--- src/rtl/im_loader.sv ---
// Instruction-memory loader: receives a byte stream, packs big-endian 32-bit
// words and writes them to IM while holding the core in reset.
module im_loader #(
  parameter int ADDR_W      = 11,
  parameter int TIMEOUT_CYC = 50000
) (
  input  logic              cpu_clk_50M,
  input  logic              cpu_rst_n,
  input  logic              start,
  input  logic [ADDR_W:0]   word_count,
  input  logic [7:0]        rx_data,
  input  logic              rx_valid,
  output logic              rx_ready,
  output logic [ADDR_W-1:0] imaddr_d4,
  output logic [31:0]       imdin,
  output logic              imwe,
  output logic              imce,
  output logic              busy,
  output logic              done,
  output logic              err,
  output logic              cpu_hold
);

  localparam int TMO_W = (TIMEOUT_CYC > 1) ? $clog2(TIMEOUT_CYC) : 1;
  localparam logic [ADDR_W:0]  DEPTH    = {1'b1, {ADDR_W{1'b0}}};
  localparam logic [TMO_W-1:0] TMO_LAST = TMO_W'(TIMEOUT_CYC - 1);

  typedef enum logic [2:0] {IDLE, RECV, WRITE, DONE, ERR} state_t;

  state_t            state, state_nxt;
  logic [ADDR_W-1:0] word_idx, word_last;
  logic [1:0]        byte_cnt;
  logic [TMO_W-1:0]  tmo_cnt;
  logic [23:0]       asm_q;
  logic [ADDR_W:0]   n_clamp;
  logic              xfer;

  always_comb begin
    n_clamp   = (word_count > DEPTH) ? DEPTH : word_count;
    rx_ready  = (state == RECV);
    imwe      = (state == WRITE);
    imce      = (state == WRITE);
    busy      = (state != IDLE);
    done      = (state == DONE);
    err       = (state == ERR);
    xfer      = rx_valid && (state == RECV);
  end

  always_ff @(posedge cpu_clk_50M or negedge cpu_rst_n) begin
    if (!cpu_rst_n) state <= IDLE;
    else            state <= state_nxt;
  end

  always_comb begin
    state_nxt = state;
    case (state)
      IDLE:  if (start) state_nxt = (n_clamp == '0) ? DONE : RECV;
      RECV: begin
        if (xfer) begin
          if (byte_cnt == 2'd3) state_nxt = WRITE;
        end else if (tmo_cnt == TMO_LAST) begin
          state_nxt = ERR;
        end
      end
      WRITE: state_nxt = (word_idx == word_last) ? DONE : RECV;
      DONE:  state_nxt = IDLE;
      ERR:   state_nxt = IDLE;
      default: state_nxt = IDLE;
    endcase
  end

  // The fourth byte loads imdin/imaddr_d4 directly so both hold steady
  // outside WRITE; earlier bytes accumulate in asm_q.
  always_ff @(posedge cpu_clk_50M or negedge cpu_rst_n) begin
    if (!cpu_rst_n) begin
      word_idx  <= '0;
      word_last <= '0;
      byte_cnt  <= '0;
      tmo_cnt   <= '0;
      asm_q     <= '0;
      imaddr_d4 <= '0;
      imdin     <= '0;
      cpu_hold  <= 1'b1;
    end else begin
      case (state)
        IDLE: begin
          if (start) begin
            word_last <= n_clamp[ADDR_W-1:0] - ADDR_W'(1);
            word_idx  <= '0;
            byte_cnt  <= '0;
            tmo_cnt   <= '0;
            cpu_hold  <= 1'b1;
          end
        end
        RECV: begin
          if (xfer) begin
            tmo_cnt  <= '0;
            byte_cnt <= byte_cnt + 2'd1;
            asm_q    <= {asm_q[15:0], rx_data};
            if (byte_cnt == 2'd3) begin
              imdin     <= {asm_q, rx_data};
              imaddr_d4 <= word_idx;
            end
          end else begin
            tmo_cnt <= tmo_cnt + TMO_W'(1);
          end
        end
        WRITE: begin
          tmo_cnt <= '0;
          if (word_idx != word_last) word_idx <= word_idx + ADDR_W'(1);
        end
        DONE: cpu_hold <= 1'b0;
        ERR:  byte_cnt <= '0;
        default: ;
      endcase
    end
  end

endmodule

--- config.mk ---
export PLATFORM = asap7
export DESIGN_NAME = im_loader
export DESIGN_NICKNAME = d
export VERILOG_FILES = /design/src/rtl/im_loader.sv
export SDC_FILE = /design/constraint.sdc
export NUM_CORES = 1
export LEC_CHECK = 0
export ABC_AREA = 1
export BUFFER_PORTS_ARGS = -buffer_cell BUFx2_ASAP7_75t_R
export CAP_MARGIN = 20
export CORE_UTILIZATION = 55
export CORNER = WC
export CTS_BUF_LIST = BUFx8_ASAP7_75t_R BUFx16f_ASAP7_75t_R
export DETAILED_ROUTE_END_ITERATION = 7
export HOLD_SLACK_MARGIN = 5.0
export MAX_ROUTING_LAYER = M5
export PLACE_DENSITY = 0.78
export SYNTH_ARGS = -nofsm -noshare
export SYNTH_HDL_FRONTEND = slang
export SYNTH_SLANG_ARGS = --single-unit
--- constraint.sdc ---
# times in ps, capacitances in fF
create_clock -name cpu_clk_50M -period 1321 [get_ports cpu_clk_50M]
set_clock_uncertainty 5 [all_clocks]
set_input_delay 66.05 -clock cpu_clk_50M [delete_from_list [all_inputs] [get_ports cpu_clk_50M]]
set_output_delay 66.05 -clock cpu_clk_50M [all_outputs]
set_load 0.5 [all_outputs]
[After elaboration in Yosys (flattened, before gate mapping)]
Cells that the tools add are included.
Operators by class
  eq/ne operators: 13
  $lt $le $gt $ge: 1
  reduce and logical (&&, ||, !) cells: 16
  $add $sub $neg: 4
  multiplexer cells: 19
Operator list (number)
  16-bit case mux with 3 select lines: 1
  16-bit 2-to-1 mux: 2
  11-bit 2-to-1 mux: 2
  11-bit case mux with 2 select lines: 1
  16-bit by 1-bit adder with 16-bit output (second input constant): 1
  16-bit == test (second input constant): 1
  12-bit greater-than comparator (second input constant): 1
  12-bit logical NOT: 1
  12-bit 2-to-1 mux: 1
  3-bit 2-to-1 mux: 4
  3-bit AND reduction: 4
  11-bit by 1-bit adder with 11-bit output (second input constant): 1
  11-bit == test: 1
  11-bit inequality test: 1
  11-bit by 1-bit subtractor with 11-bit output (second input constant): 1
  3-bit case mux with 3 select lines: 1
  3-bit nonzero test: 3
  2-bit 2-to-1 mux: 4
  2-bit AND reduction: 4
  3-bit by 2-bit == test with 1-bit output (second input constant): 2
  2-bit case mux with 3 select lines: 1
  2-bit by 1-bit inequality test with 1-bit output (second input constant): 2
  2-bit nonzero test: 2
  3-bit by 1-bit == test with 1-bit output (second input constant): 1
  10 further kinds: 10
Word-level totals
  bits in registers: 111

[Logic depth before layout (Yosys ltp)]
Gate-level depths: netlist of run 1.
  depth after elaboration: 6
  depth in mapped cells: 11
  gate-level depth less buffers: 10

[Worst setup path before layout of run 1]
OpenSTA, ideal clock, no wires.
  path kind: register to register
  start point: register state[1]
  end point: register tmo_cnt[11]
  cell stages (with the launch flop): 10
  data required time: 1280.9 ps
  data arrival time: 401.6 ps
  path slack: 879.3 ps
  clock period less this slack: 441.7 ps
  library setup time: 35.1 ps
  cells stage by stage: DFFASRHQNx1 INVx2 OR3x1 BUFx6f AND2x4 INVx8 AND3x4 NAND2x1 AO21x1 NOR2x2
On the way
  word-level cells in the longest chain between the ends: 4
Ends and longest elaborated chain
  start, declared: line 30  | state_t state, state_nxt;
  start signal, assigned: line 51  | else state <= state_nxt;
  3-bit by 1-bit == test with 1-bit output: line 46, 85
  1-bit logical AND: line 46  | xfer = rx_valid && (state == RECV);
  16-bit 2-to-1 mux: line 96  | if (xfer) begin
  16-bit case mux with 3 select lines: line 85  | case (state)
  end signal, assigned: line 105  | tmo_cnt <= tmo_cnt + TMO_W'(1);
  end, declared: line 33  | logic [TMO_W-1:0] tmo_cnt;
Several ways; a longest one is shown, not always the timed one.
A chain may end at the register's enable or synchronous reset.

[Worst setup path after layout of run 1]
  start point: register state[1]
  end point: register imdin[19]
On the way
  word-level cells in the longest chain between the ends: 3
Ends and longest elaborated chain
  3-bit by 1-bit == test with 1-bit output *: line 46, 85
  1-bit logical AND: line 46
  3-bit AND reduction (no source line) *
  end signal, assigned: line 101  | imdin <= {asm_q, rx_data};
  end, declared: line 15  | output logic [31:0] imdin,
Every way passes the cells marked *; elsewhere a longest branch is shown, timed or not.

==> results of run 1 <==
## cells by family (layout without fill, tap and decap cells)
group / count (synthesis) / in the layout / synth area share [%]
other: 1 / 111 / 0.0527
AO/OA/AOI/OAI: 140 / 140 / 16.6
buffers and inverters: 123 / 192 / 7.92
AND/OR/NAND/NOR: 189 / 189 / 21.7
XOR/XNOR: 16 / 16 / 3.09
flip-flops: 111 / 111 / 50.6
## state kept, by name, summed over array words and instances (netlist names)
register   cells
asm_q         24
tmo_cnt       16
imdin         32
imaddr_d4     11
byte_cnt       2
word_idx      11
word_last     11
cpu_hold       1
state          3
## metal layers
metal  wire [um]  global-route usage (%)  vias to the layer above
M1             -                       -                     2052
M2           521                    20.7                     2877
M3           695                    17.2                      300
M4           126                    1.61                       40
M5            31                    2.39                        0
M6             0                       -                        0
M7             0                       -                        -
## area by class of cell
class                   instances  area share, %
clock buffers                   9           1.62
clock inverters                 7           1.25
inverters                     100           4.75
multi-input cells             345           35.5
flip-flops and latches        111           43.4
well taps                      90           2.71
tie cells                     111           5.01
repair buffers                 76           5.79
## power by group through the flow
stage          logic [mW]  clock network [mW]  registers, mW
3_3_place_gp        0.124                   0          0.129
2_1_floorplan       0.101                   0          0.126
3_5_place_dp        0.126                   0          0.129
5_1_grt             0.134              0.0528          0.129
4_1_cts             0.127              0.0506          0.128
6_report            0.126              0.0496          0.128
## stage by stage
| stage | util, % | hold WS, ps |
|---|---|---|
| 2_1_floorplan | - | 18.2 |
| 3_3_place_gp | 63.2 | 78.7 |
| 3_5_place_dp | 63.2 | 78.7 |
| 4_1_cts | 65.1 | 9.81 |
| 5_1_grt | 65.1 | 7.62 |
| 6_report | 65.1 | 10.1 |
## worst max path at each step
stage	startpoint	to	slack, ps	cells after the start
2_1_floorplan	state[1]$_DFFE_PN0P_	tmo_cnt[11]$_DFFE_PN0P_	879	9
3_3_place_gp	state[1]$_DFFE_PN0P_	imdin[27]$_DFFE_PN0P_	712	6
3_5_place_dp	state[1]$_DFFE_PN0P_	imdin[26]$_DFFE_PN0P_	698	7
4_1_cts	state[1]$_DFFE_PN0P_	imdin[26]$_DFFE_PN0P_	694	7
5_1_grt	state[1]$_DFFE_PN0P_	imdin[22]$_DFFE_PN0P_	662	7
6_report	state[1]$_DFFE_PN0P_	imdin[19]$_DFFE_PN0P_	692	7
## critical path, cell delays in order (launching register included)
cell and delay, ps:
DFFASRHQNx1 126, INVx2 31, OR3x1 70, NOR2x2 45, NAND2x2 112, BUFx3 139, NOR2x1 40, AO21x1 40
## synthesized netlist by cell type, drive strengths merged, types with 3 or more instances
cell type / number / area (um^2)
AND4: 5 / 0.510
NAND3: 7 / 1.12
AND2: 18 / 1.69
OR3: 5 / 0.437
NOR2: 96 / 8.86
OA21: 16 / 1.63
INV: 100 / 4.61
AOI21: 9 / 1.05
OA211: 3 / 0.350
OAI21: 21 / 2.45
BUF: 23 / 1.97
NAND2: 31 / 2.77
DFFASRHQN: 111 / 42.1
AO21: 86 / 7.54
XNOR2: 8 / 1.28
AND3: 22 / 2.04
XOR2: 8 / 1.28
==> summary.txt, run 1 <==
Cells and area
  • Total inserted antenna cells: 0
  • Cell Count, Final, Fillers Out: ~850
  • Area used by multi-input combinational logic: ~34 um^2
  • Fraction of layout cells with a size suffix above 1: a little over a fifth
  • Count of filler cells inserted in the layout: 801
  • Final non-filler cell area: approximately 97 um^2
  • Most used cells in the layout excluding fill and tap cells: 111 x DFFASRHQNx1, 111 x TIEHIx1, 92 x INVx1
  • Relative area change from synthesis to final layout: 16.7%
  • Nets@finish: around 780
  • Sequential cell area: 42.1 um^2

Power and ir drop
  • Static Leakage: between 800 and 900 nW
  • PnR Total Power: 303 uW
  • Combinational Power Share: 41.6%
  • Power per cell area: 3130 nW/um^2
  • Net switching power: around 110 uW
  • Relative contribution of sequential cells to total power: ~42%
  • Max IR drop VDD: about 0.00088 V
  • Clock network fraction of total power: about 16%
  • Total internal power: roughly 190 uW
  • Switch share: approximately 37%

Clock tree
  • Hold-fix buffers at CTS: 0
  • Clock transition time at the flip-flop clock pins of the worst setup and hold paths: between 30 and 40 ps
  • Clock latency of the later-clocked register in the worst-skew pair: around 80 ps
  • CTS tree: built
  • Clock tree sinks: between 100 and 150
  • Bufs on Longest Clock Path: 2
  • Post-cts repair resize count: 0
  • CTS buffer count: 9
  • Cell chosen for the clock root: BUFx8
  • Count of H-tree levels built during CTS: 3
  • Number of buffers inserted by post-CTS setup repair: 0

STA
  • Fin. Hold Viols: 0
  • RSZ-0062 raised after global routing: false
  • Final critical-path share of the clock period: between 40% and 50%
  • Final Setup Violations: 0
  • Setup WS post-layout: between 600 and 700 ps
  • Maximum clock frequency: between 1.5 and 2 GHz
  • Sum of negative setup slack: 0 ps
  • Clock period minus final worst setup slack: 629 ps
  • Count of pins over their slew limit: 0
  • Relative slew slack: 22.7%
  • Measured slew at the worst slew-check pin: approximately 250 ps

Placed design
  • Worst slack at placement: roughly 700 ps
  • Cell count after placement: roughly 830
  • Last weighted congestion value of the routability-driven placer: about 0.60
  • Post-Place Cell Area: approximately 94 um^2
  • Sum of net half-perimeters after detailed placement: approximately 1000 um
  • Number of buffers added on ports: 73

Floorplan
  • Die footprint: ~200 um^2
  • Core outline area: 149 um^2
  • Horizontal die dimension: 14.3 um
  • Starting density of the core: a little under three fifths
  • Boundary Pins: 74
  • Height of the die: 14.3 um
  • Count of standard-cell rows: 45

Yosys
  • Post-synth ARST share: 100%
  • Post-Synthesis Cells: 580
  • Number of distinct library cells after synthesis: 35
  • Number of flip-flops and latches in the synthesized netlist: about 110
  • Sequential-to-total area share from yosys stat: around half
  • Area of the mapped netlist: approximately 83 um^2
  • Top flip-flop cell by instance count after synthesis: DFFASRHQNx1
  • Synth warnings: 1
  • Mean Syn Cell Area: roughly 0.14 um^2

GRT
  • Wire length of the first global-routing pass: ~2300 um
  • Congestion Overflow GR: 0
  • Overall global routing resource usage: 11.2%
  • Number of global-route vias before repair: roughly 5000
  • Pin count of the biggest net entering global routing: between 60 and 70

Routing
  • Remaining antenna violation count after routing: 0
  • Total wire length: approximately 1400 um
  • Wire length per cell: between 1.5 and 2 um
  • DRC violations left: 0
  • Number of vias per cell after detailed routing: just over 6
  • DRC violation total after the first TritonRoute iteration: between 100 and 150
  • Number of optimization iterations in the first detailed-route pass: 3
  • Vias post-DR: ~5300

Worst setup path
  • Kind of start point of the critical path: flip-flop
  • Reg2reg path depth: 7
  • Critical register-to-register path endpoint: imdin[19]$_DFFE_PN0P_
  • Launch instance of the worst register-to-register path: state[1]$_DFFE_PN0P_
  • Crit Path Max Fanout: between 40 and 50
  • Kind of critical path: flip-flop to flip-flop
  • Required time of the critical path: between 1000 and 1500 ps
  • Worst Path Arrival: between 600 and 700 ps
  • Sort of element at the end of the critical path: flip-flop
  • Setup slack on the worst flop-to-flop path: roughly 700 ps

Run status
  • Outcome: finished clean

Job
  • Max-cap violation count: 0

Hold path
  • Type of the most critical hold path: input pin to asynchronous set/reset pin
No activity file was read; power rests on OpenSTA's default activity.
==> inputs of run 2 (changes only) <==
CORE_UTILIZATION = 53   (was 55)
PLACE_DENSITY = 0.79   (was 0.78)
clock period = 530 ps   (was 1321 ps; I/O delays follow)
==> run 2 against run 1 <==
First-iteration DRC count down 2.2%. Die area rose by 3.2%. Non-clock buffer count up 29. Final cell count rose by 3.5%. Sequential power rose by 150%. Highest routed layer unchanged.
==> summary.txt, run 2 (synthesized netlist as in run 1, its figures left out) <==
Worst setup path
  • Destination of the critical timing path: word_idx[10]$_DFFE_PN0P_ (was imdin[19]$_DFFE_PN0P_)
  • Kind of start point of the critical path: flip-flop (unchanged)
  • Crit path launch: word_idx[1]$_DFFE_PN0P_ (was state[1]$_DFFE_PN0P_)
  • Launch instance of the worst register-to-register path: word_idx[1]$_DFFE_PN0P_ (was state[1]$_DFFE_PN0P_)
  • Setup slack on the worst flop-to-flop path: 65 ps (was 692 ps)
  • Required time of the critical path: 572 ps (was 1389 ps)
  • Reg2reg path depth: 10 (was 7)
  • Critical register-to-register path endpoint: word_idx[10]$_DFFE_PN0P_ (was imdin[19]$_DFFE_PN0P_)
  • Crit Path Max Fanout: 4 (was 44)
  • Worst Path Arrival: 507 ps (was 697 ps)
  • Kind of critical path: flip-flop to flip-flop (unchanged)
  • Sort of element at the end of the critical path: flip-flop (unchanged)

STA
  • Maximum clock frequency: 2.15 GHz (was 1.59 GHz)
  • RSZ-0062 raised after global routing: false (unchanged)
  • Final critical-path share of the clock period: 87.8% (was 47.7%)
  • Measured slew at the worst slew-check pin: 144 ps (was 247 ps)
  • Clock period minus final worst setup slack: 465 ps (was 629 ps)
  • Final Setup Violations: 0 (unchanged)
  • Sum of negative setup slack: 0 ps (unchanged)
  • Count of pins over their slew limit: 0 (unchanged)
  • Relative slew slack: 55.1% (was 22.7%)
  • Fin. Hold Viols: 0 (unchanged)
  • Worst hold slack after final layout: 8.08 ps (was 10.1 ps)

GRT
  • M2 track demand over resource in global routing: 20.4% (was 20.7%)
  • GR Util M4: 2.02% (was 1.61%)
  • Congestion Overflow GR: 0 (unchanged)
  • Global-route M3 utilization: 17.1% (was 17.2%)
  • Overall global routing resource usage: 11.3% (was 11.2%)
  • Wire length of the first global-routing pass: 2380 um (was 2340 um)
  • Number of global-route vias before repair: 5091 (was 4964)
  • Pin count of the biggest net entering global routing: 44 (was 69)
  • Busiest grt layer: M2 (unchanged)

Job
  • Max-cap violation count: 0 (unchanged)

Routing
  • DRC violation total after the first TritonRoute iteration: 135 (was 138)
  • Total wire length: 1420 um (was 1370 um)
  • M2 WL: 533 um (was 521 um)
  • Remaining antenna violation count after routing: 0 (unchanged)
  • DRC violations left: 0 (unchanged)
  • M4 Wirelength: 137 um (was 126 um)
  • Number of vias per cell after detailed routing: 6.10 (was 6.21)
  • Wire length per cell: 1.61 um (was 1.62 um)
  • Vias post-DR: 5365 (was 5269)
  • Number of optimization iterations in the first detailed-route pass: 3 (unchanged)
  • M3 routed WL: 702 um (was 695 um)

Placed design
  • Number of buffers added on ports: 73 (unchanged)
  • Last weighted congestion value of the routability-driven placer: 0.629 (was 0.598)
  • Sum of net half-perimeters after detailed placement: 1070 um (was 1050 um)

Clock tree
  • CTS tree: built (unchanged)
  • CTS buffer count: 9 (unchanged)
  • Clock transition time at the flip-flop clock pins of the worst setup and hold paths: 28 ps (was 32 ps)
  • Bufs on Longest Clock Path: 2 (unchanged)
  • Clock tree sinks: 111 (unchanged)
  • Count of H-tree levels built during CTS: 3 (unchanged)
  • Cell chosen for the clock root: BUFx8 (unchanged)
  • Clock latency of the later-clocked register in the worst-skew pair: 80 ps (about the same)

Cells and area
  • Relative area change from synthesis to final layout: 19.4% (was 16.7%)
  • Total inserted antenna cells: 0 (unchanged)
  • Most used cells in the layout excluding fill and tap cells: 111 x DFFASRHQNx1, 111 x TIEHIx1, 98 x BUFx2 (was 111 x DFFASRHQNx1, 111 x TIEHIx1, 92 x INVx1)
  • Register ranked first by flip-flop count: imdin (unchanged)
  • Nets@finish: 807 (was 778)
  • Fraction of layout cells with a size suffix above 1: 24.7% (was 21.9%)
  • Largest registers in the final layout: imdin: 32 flops, asm_q: 24 flops, tmo_cnt: 16 flops (unchanged)
  • Number of flip-flops under the largest register name: 32 (unchanged)

Floorplan
  • Core outline area: 155 um^2 (was 149 um^2)
  • Height of the die: 14.5 um (was 14.3 um)
  • Boundary Pins: 74 (unchanged)
  • Count of standard-cell rows: 46 (was 45)
  • Starting density of the core: 53.6% (was 55.8%)
  • Die footprint: 211 um^2 (was 204 um^2)
  • Horizontal die dimension: 14.5 um (was 14.3 um)

Power and ir drop
  • Power per cell area: 7560 nW/um^2 (was 3130 nW/um^2)
  • Static Leakage: 916 nW (was 879 nW)
  • PnR Total Power: 751 uW (was 303 uW)
  • Max IR drop VDD: 0.00223 V (was 0.000881 V)

Hold path
  • Type of the most critical hold path: input pin to flip-flop (was input pin to asynchronous set/reset pin)

Run status
  • Outcome: finished clean (unchanged)
[run 2: cell types whose count changed in the layout (fill, tap and decap cells not counted), moves of 2 or more]
cell,before,now
CKINVDCx5p33,0,2
INVx2,5,7
BUFx3,2,0
INVx4,2,0
BUFx6f,0,5
CKINVDCx6p67,2,0
BUFx2,73,98
[run 2: final cells by class]
| cell class | count | area, um^2 |
|---|---|---|
| fill | 816 | 55.7 |
| sequential | 111 | 42.1 |
| multi-input combinational | 345 | 34.4 |
| timing repair buffer | 105 | 8.09 |
| tie | 111 | 4.86 |
| inverter | 100 | 4.61 |
| tap | 92 | 2.68 |
| clock buffer | 9 | 1.57 |
| clock inverter | 6 | 0.948 |
[run 2: worst min path at each step]
stage          slack [ps]           from  cells past startpoint                   endpoint
6_report                8  word_count[1]                      3   word_last[1]$_DFFE_PN0P_
5_1_grt                 6  word_count[1]                      3   word_last[1]$_DFFE_PN0P_
4_1_cts                 5          start                      4  word_last[10]$_DFFE_PN0P_
3_5_place_dp           62     rx_data[1]                      2       asm_q[1]$_DFFE_PN0P_
3_3_place_gp           63     rx_data[0]                      2       asm_q[0]$_DFFE_PN0P_
2_1_floorplan         -21      cpu_rst_n                      0       cpu_hold$_DFFE_PN1P_
[run 2: worst max-delay path, cell delays in order, from the launching register on]
cell	delay (ps)
DFFASRHQNx1	122
NOR2x1	45
NAND2x1	27
NOR2x1	33
AND3x1	61
NAND2x1	31
NOR2x2	30
NAND3x1	26
INVx1	20
NAND2x1	18
OAI21x1	13
[run 2: where the power goes]
part / switching (mW) / leakage (nW) / internal [mW]
registers: 0.0469 / 235 / 0.270
logic: 0.162 / 643 / 0.156
clock network: 0.0651 / 38.1 / 0.0502
[run 2: timing repair]
action,in CTS,in global routing
setup buffers,0,0
hold endpoints to repair,71,0
hold buffers,24,0
[run 2: layer usage]
layer  share of wire, %  vias up
M7                    0        -
M6                    0        0
M5                  3.0        0
M4                  9.7       42
M3                   50      280
M2                   38     2934
M1                    -     2109
[run 2: stage by stage]
step	cells	setup WS [ps]	instance area, um^2	utilization [%]
after CTS	879	66.3	99.2	64.0
final	879	64.6	99.2	64.0
after floorplan	690	88.3	87.9	-
after global routing	879	45.1	99.2	64.0
after global placement	840	78.4	94.9	61.2
after detailed placement	840	68.7	94.9	61.2
==> inputs of run 3 (changes only) <==
HOLD_SLACK_MARGIN = 15.0   (was 5.0)
==> run 3 against run 2 <==
Core utilization increased by 0.42 points. Highest routed layer unchanged. Count of clock-buffer cells in the layout unchanged. Critical endpoint is now word_last[9]$_DFFE_PN0P_. Setup slack got worse by 20 ps. First-iteration DRC count increased by 4.4%. Global-route usage increased by 0.15 points.
==> summary.txt, run 3 (synthesized netlist as in run 1, its figures left out) <==
Run status
  • Outcome: finished clean (unchanged)

STA
  • Final Setup Violations: 0 (unchanged)
  • Count of pins over their slew limit: 0 (unchanged)
  • Relative slew slack: 55.0% (was 55.1%)
  • Maximum clock frequency: 2.06 GHz (was 2.15 GHz)
  • RSZ-0062 raised after global routing: false (unchanged)
  • Measured slew at the worst slew-check pin: 144 ps (about the same)
  • Final critical-path share of the clock period: 91.6% (was 87.8%)
  • Sum of negative setup slack: 0 ps (unchanged)
  • Setup WS post-layout: 44.5 ps (was 64.6 ps)
  • Clock period minus final worst setup slack: 485 ps (was 465 ps)
  • Fin. Hold Viols: 0 (unchanged)

Placed design
  • Sum of net half-perimeters after detailed placement: 1070 um (unchanged)
  • Worst slack at placement: 68.7 ps (unchanged)
  • Last weighted congestion value of the routability-driven placer: 0.629 (unchanged)
  • Number of buffers added on ports: 73 (unchanged)

Cells and area
  • Largest registers in the final layout: imdin: 32 flops, asm_q: 24 flops, tmo_cnt: 16 flops (unchanged)
  • Relative area change from synthesis to final layout: 20.2% (was 19.4%)
  • Most used cells in the layout excluding fill and tap cells: 111 x DFFASRHQNx1, 111 x TIEHIx1, 107 x BUFx2 (was 111 x DFFASRHQNx1, 111 x TIEHIx1, 98 x BUFx2)
  • Number of flip-flops under the largest register name: 32 (unchanged)
  • Total inserted antenna cells: 0 (unchanged)
  • Fraction of layout cells with a size suffix above 1: 25.5% (was 24.7%)
  • Nets@finish: 816 (was 807)
  • Register ranked first by flip-flop count: imdin (unchanged)

Worst setup path
  • Required time of the critical path: 579 ps (was 572 ps)
  • Sort of element at the end of the critical path: flip-flop (unchanged)
  • Kind of critical path: flip-flop to flip-flop (unchanged)
  • Kind of start point of the critical path: flip-flop (unchanged)
  • Critical register-to-register path endpoint: word_last[9]$_DFFE_PN0P_ (was word_idx[10]$_DFFE_PN0P_)
  • CP max stage cell: DFFASRHQNx1 (unchanged)
  • Critical path cell sequence: NAND2x1 > NOR2x1 > AND2x2 > INVx2 > AOI21x1 > NAND2x1 > OAI21x1 > BUFx2 (was NOR2x1 > NAND2x1 > NOR2x1 > AND3x1 > NAND2x1 > NOR2x2 > NAND3x1 > INVx1 > NAND2x1 > OAI21x1)
  • Buffers plus inverters on the worst setup path: 2 (was 1)
  • Reg2reg path depth: 8 (was 10)
  • Cell class contributing the biggest share of worst-path delay: simple AND/OR/NAND/NOR gates (unchanged)
  • Crit Path Max Fanout: 12 (was 4)
  • Cell with the most instances on the worst path: NAND2x1 (unchanged)
  • Number of gates on the worst path with buffers counted: 8 (was 10)
  • Setup slack on the worst flop-to-flop path: 45 ps (was 65 ps)
  • Destination of the critical timing path: word_last[9]$_DFFE_PN0P_ (was word_idx[10]$_DFFE_PN0P_)
  • Largest incremental delay on the critical path: 109 ps (was 122 ps)
  • Worst Path Arrival: 535 ps (was 507 ps)
  • Crit path launch: state[0]$_DFFE_PN0P_ (was word_idx[1]$_DFFE_PN0P_)
  • Launch instance of the worst register-to-register path: state[0]$_DFFE_PN0P_ (was word_idx[1]$_DFFE_PN0P_)

Floorplan
  • Starting density of the core: 53.6% (unchanged)
  • Horizontal die dimension: 14.5 um (unchanged)
  • Boundary Pins: 74 (unchanged)
  • Core outline area: 155 um^2 (unchanged)
  • Count of standard-cell rows: 46 (unchanged)
  • Height of the die: 14.5 um (unchanged)
  • Die footprint: 211 um^2 (unchanged)

Hold path
  • Start point of the worst min-delay path: word_count[0] (was word_count[1])
  • Type of the most critical hold path: input pin to flip-flop (unchanged)
  • Hold depth: 4 (was 3)

Routing
  • Total wire length: 1440 um (was 1420 um)
  • DRC violation total after the first TritonRoute iteration: 141 (was 135)
  • DRC violations left: 0 (unchanged)
  • Number of optimization iterations in the first detailed-route pass: 4 (was 3)
  • Vias post-DR: 5431 (was 5365)
  • Remaining antenna violation count after routing: 0 (unchanged)
  • Wire length per cell: 1.62 um (was 1.61 um)
  • Number of vias per cell after detailed routing: 6.12 (was 6.10)

Power and ir drop
  • Power per cell area: 7540 nW/um^2 (was 7560 nW/um^2)
  • Static Leakage: 925 nW (was 916 nW)
  • Max IR drop VDD: 0.00223 V (about the same)

Clock tree
  • Clock tree sinks: 111 (unchanged)
  • CTS buffer count: 9 (unchanged)
  • Clock latency of the later-clocked register in the worst-skew pair: 81 ps (was 80 ps)
  • Cell chosen for the clock root: BUFx8 (unchanged)
  • Clock transition time at the flip-flop clock pins of the worst setup and hold paths: 29 ps (was 28 ps)
  • Bufs on Longest Clock Path: 2 (unchanged)
  • Number of buffers inserted by post-CTS setup repair: 0 (unchanged)
  • CTS tree: built (unchanged)
  • Count of H-tree levels built during CTS: 3 (unchanged)

GRT
  • Pin count of the biggest net entering global routing: 49 (was 44)
  • Wire length of the first global-routing pass: 2400 um (was 2380 um)
  • Number of global-route vias before repair: 5131 (was 5091)
  • Overall global routing resource usage: 11.5% (was 11.3%)
  • Congestion Overflow GR: 0 (unchanged)

Job
  • Max-cap violation count: 0 (unchanged)
-- run 3: timing repair --
action                                  4_1_cts  5_1_grt
endpoints found under the setup margin        0        0
endpoints found under the hold margin        79        2
hold buffers                                 31        2
-- run 3: power breakdown --
part           internal, mW  leakage [nW]  switching, mW
Clock                0.0502          38.1         0.0649
Combinational         0.157           651          0.163
Sequential            0.270           235         0.0470
Total                 0.477           925          0.275
-- run 3: layout make-up --
class | count | area (um^2)
Inverter | 100 | 4.61
Clock buffer | 9 | 1.57
Sequential cell | 111 | 42.1
Multi-Input combinational cell | 345 | 34.4
Tie cell | 111 | 4.86
Fill cell | 813 | 55.1
Timing Repair Buffer | 114 | 8.75
Clock inverter | 6 | 0.948
Tap cell | 92 | 2.68
-- run 3: tightest hold or removal path, cell delays in order --
cell and delay [ps]:
BUFx2 19, BUFx2 31, AND3x1 39, AOI21x1 13
-- run 3: worst min-delay path by stage --
| stage | to | slack [ps] |
|---|---|---|
| 3_5_place_dp | asm_q[1]$_DFFE_PN0P_ | 62 |
| 3_3_place_gp | asm_q[0]$_DFFE_PN0P_ | 63 |
| 5_1_grt | imdin[0]$_DFFE_PN0P_ | 15 |
| 2_1_floorplan | cpu_hold$_DFFE_PN1P_ | -21 |
| 4_1_cts | asm_q[22]$_DFFE_PN0P_ | 16 |
| 6_report | word_last[0]$_DFFE_PN0P_ | 19 |
-- run 3: through the flow --
stage / util, % / area [um^2] / hold slack [ps] / total power, mW / std cells
floorplan: - / 87.9 / -21.3 / 0.564 / 690
global placement: 61.2 / 94.9 / 63.0 / 0.631 / 840
detailed placement: 61.2 / 94.9 / 61.8 / 0.638 / 840
CTS: 64.4 / 99.7 / 15.6 / 0.756 / 886
global route: 64.5 / 99.9 / 15.5 / 0.784 / 888
finish: 64.5 / 99.9 / 18.8 / 0.753 / 888
-- run 3: metal layers --
metal	GRT usage, %	routed length, um	share of wire, %	vias to the layer above
M2	20.7	542	38	2981
M6	-	0	0	0
M3	17.4	712	50	278
M7	-	0	0	-
M1	-	-	-	2127
M4	1.98	139	9.7	45
M5	3.05	44	3.1	0
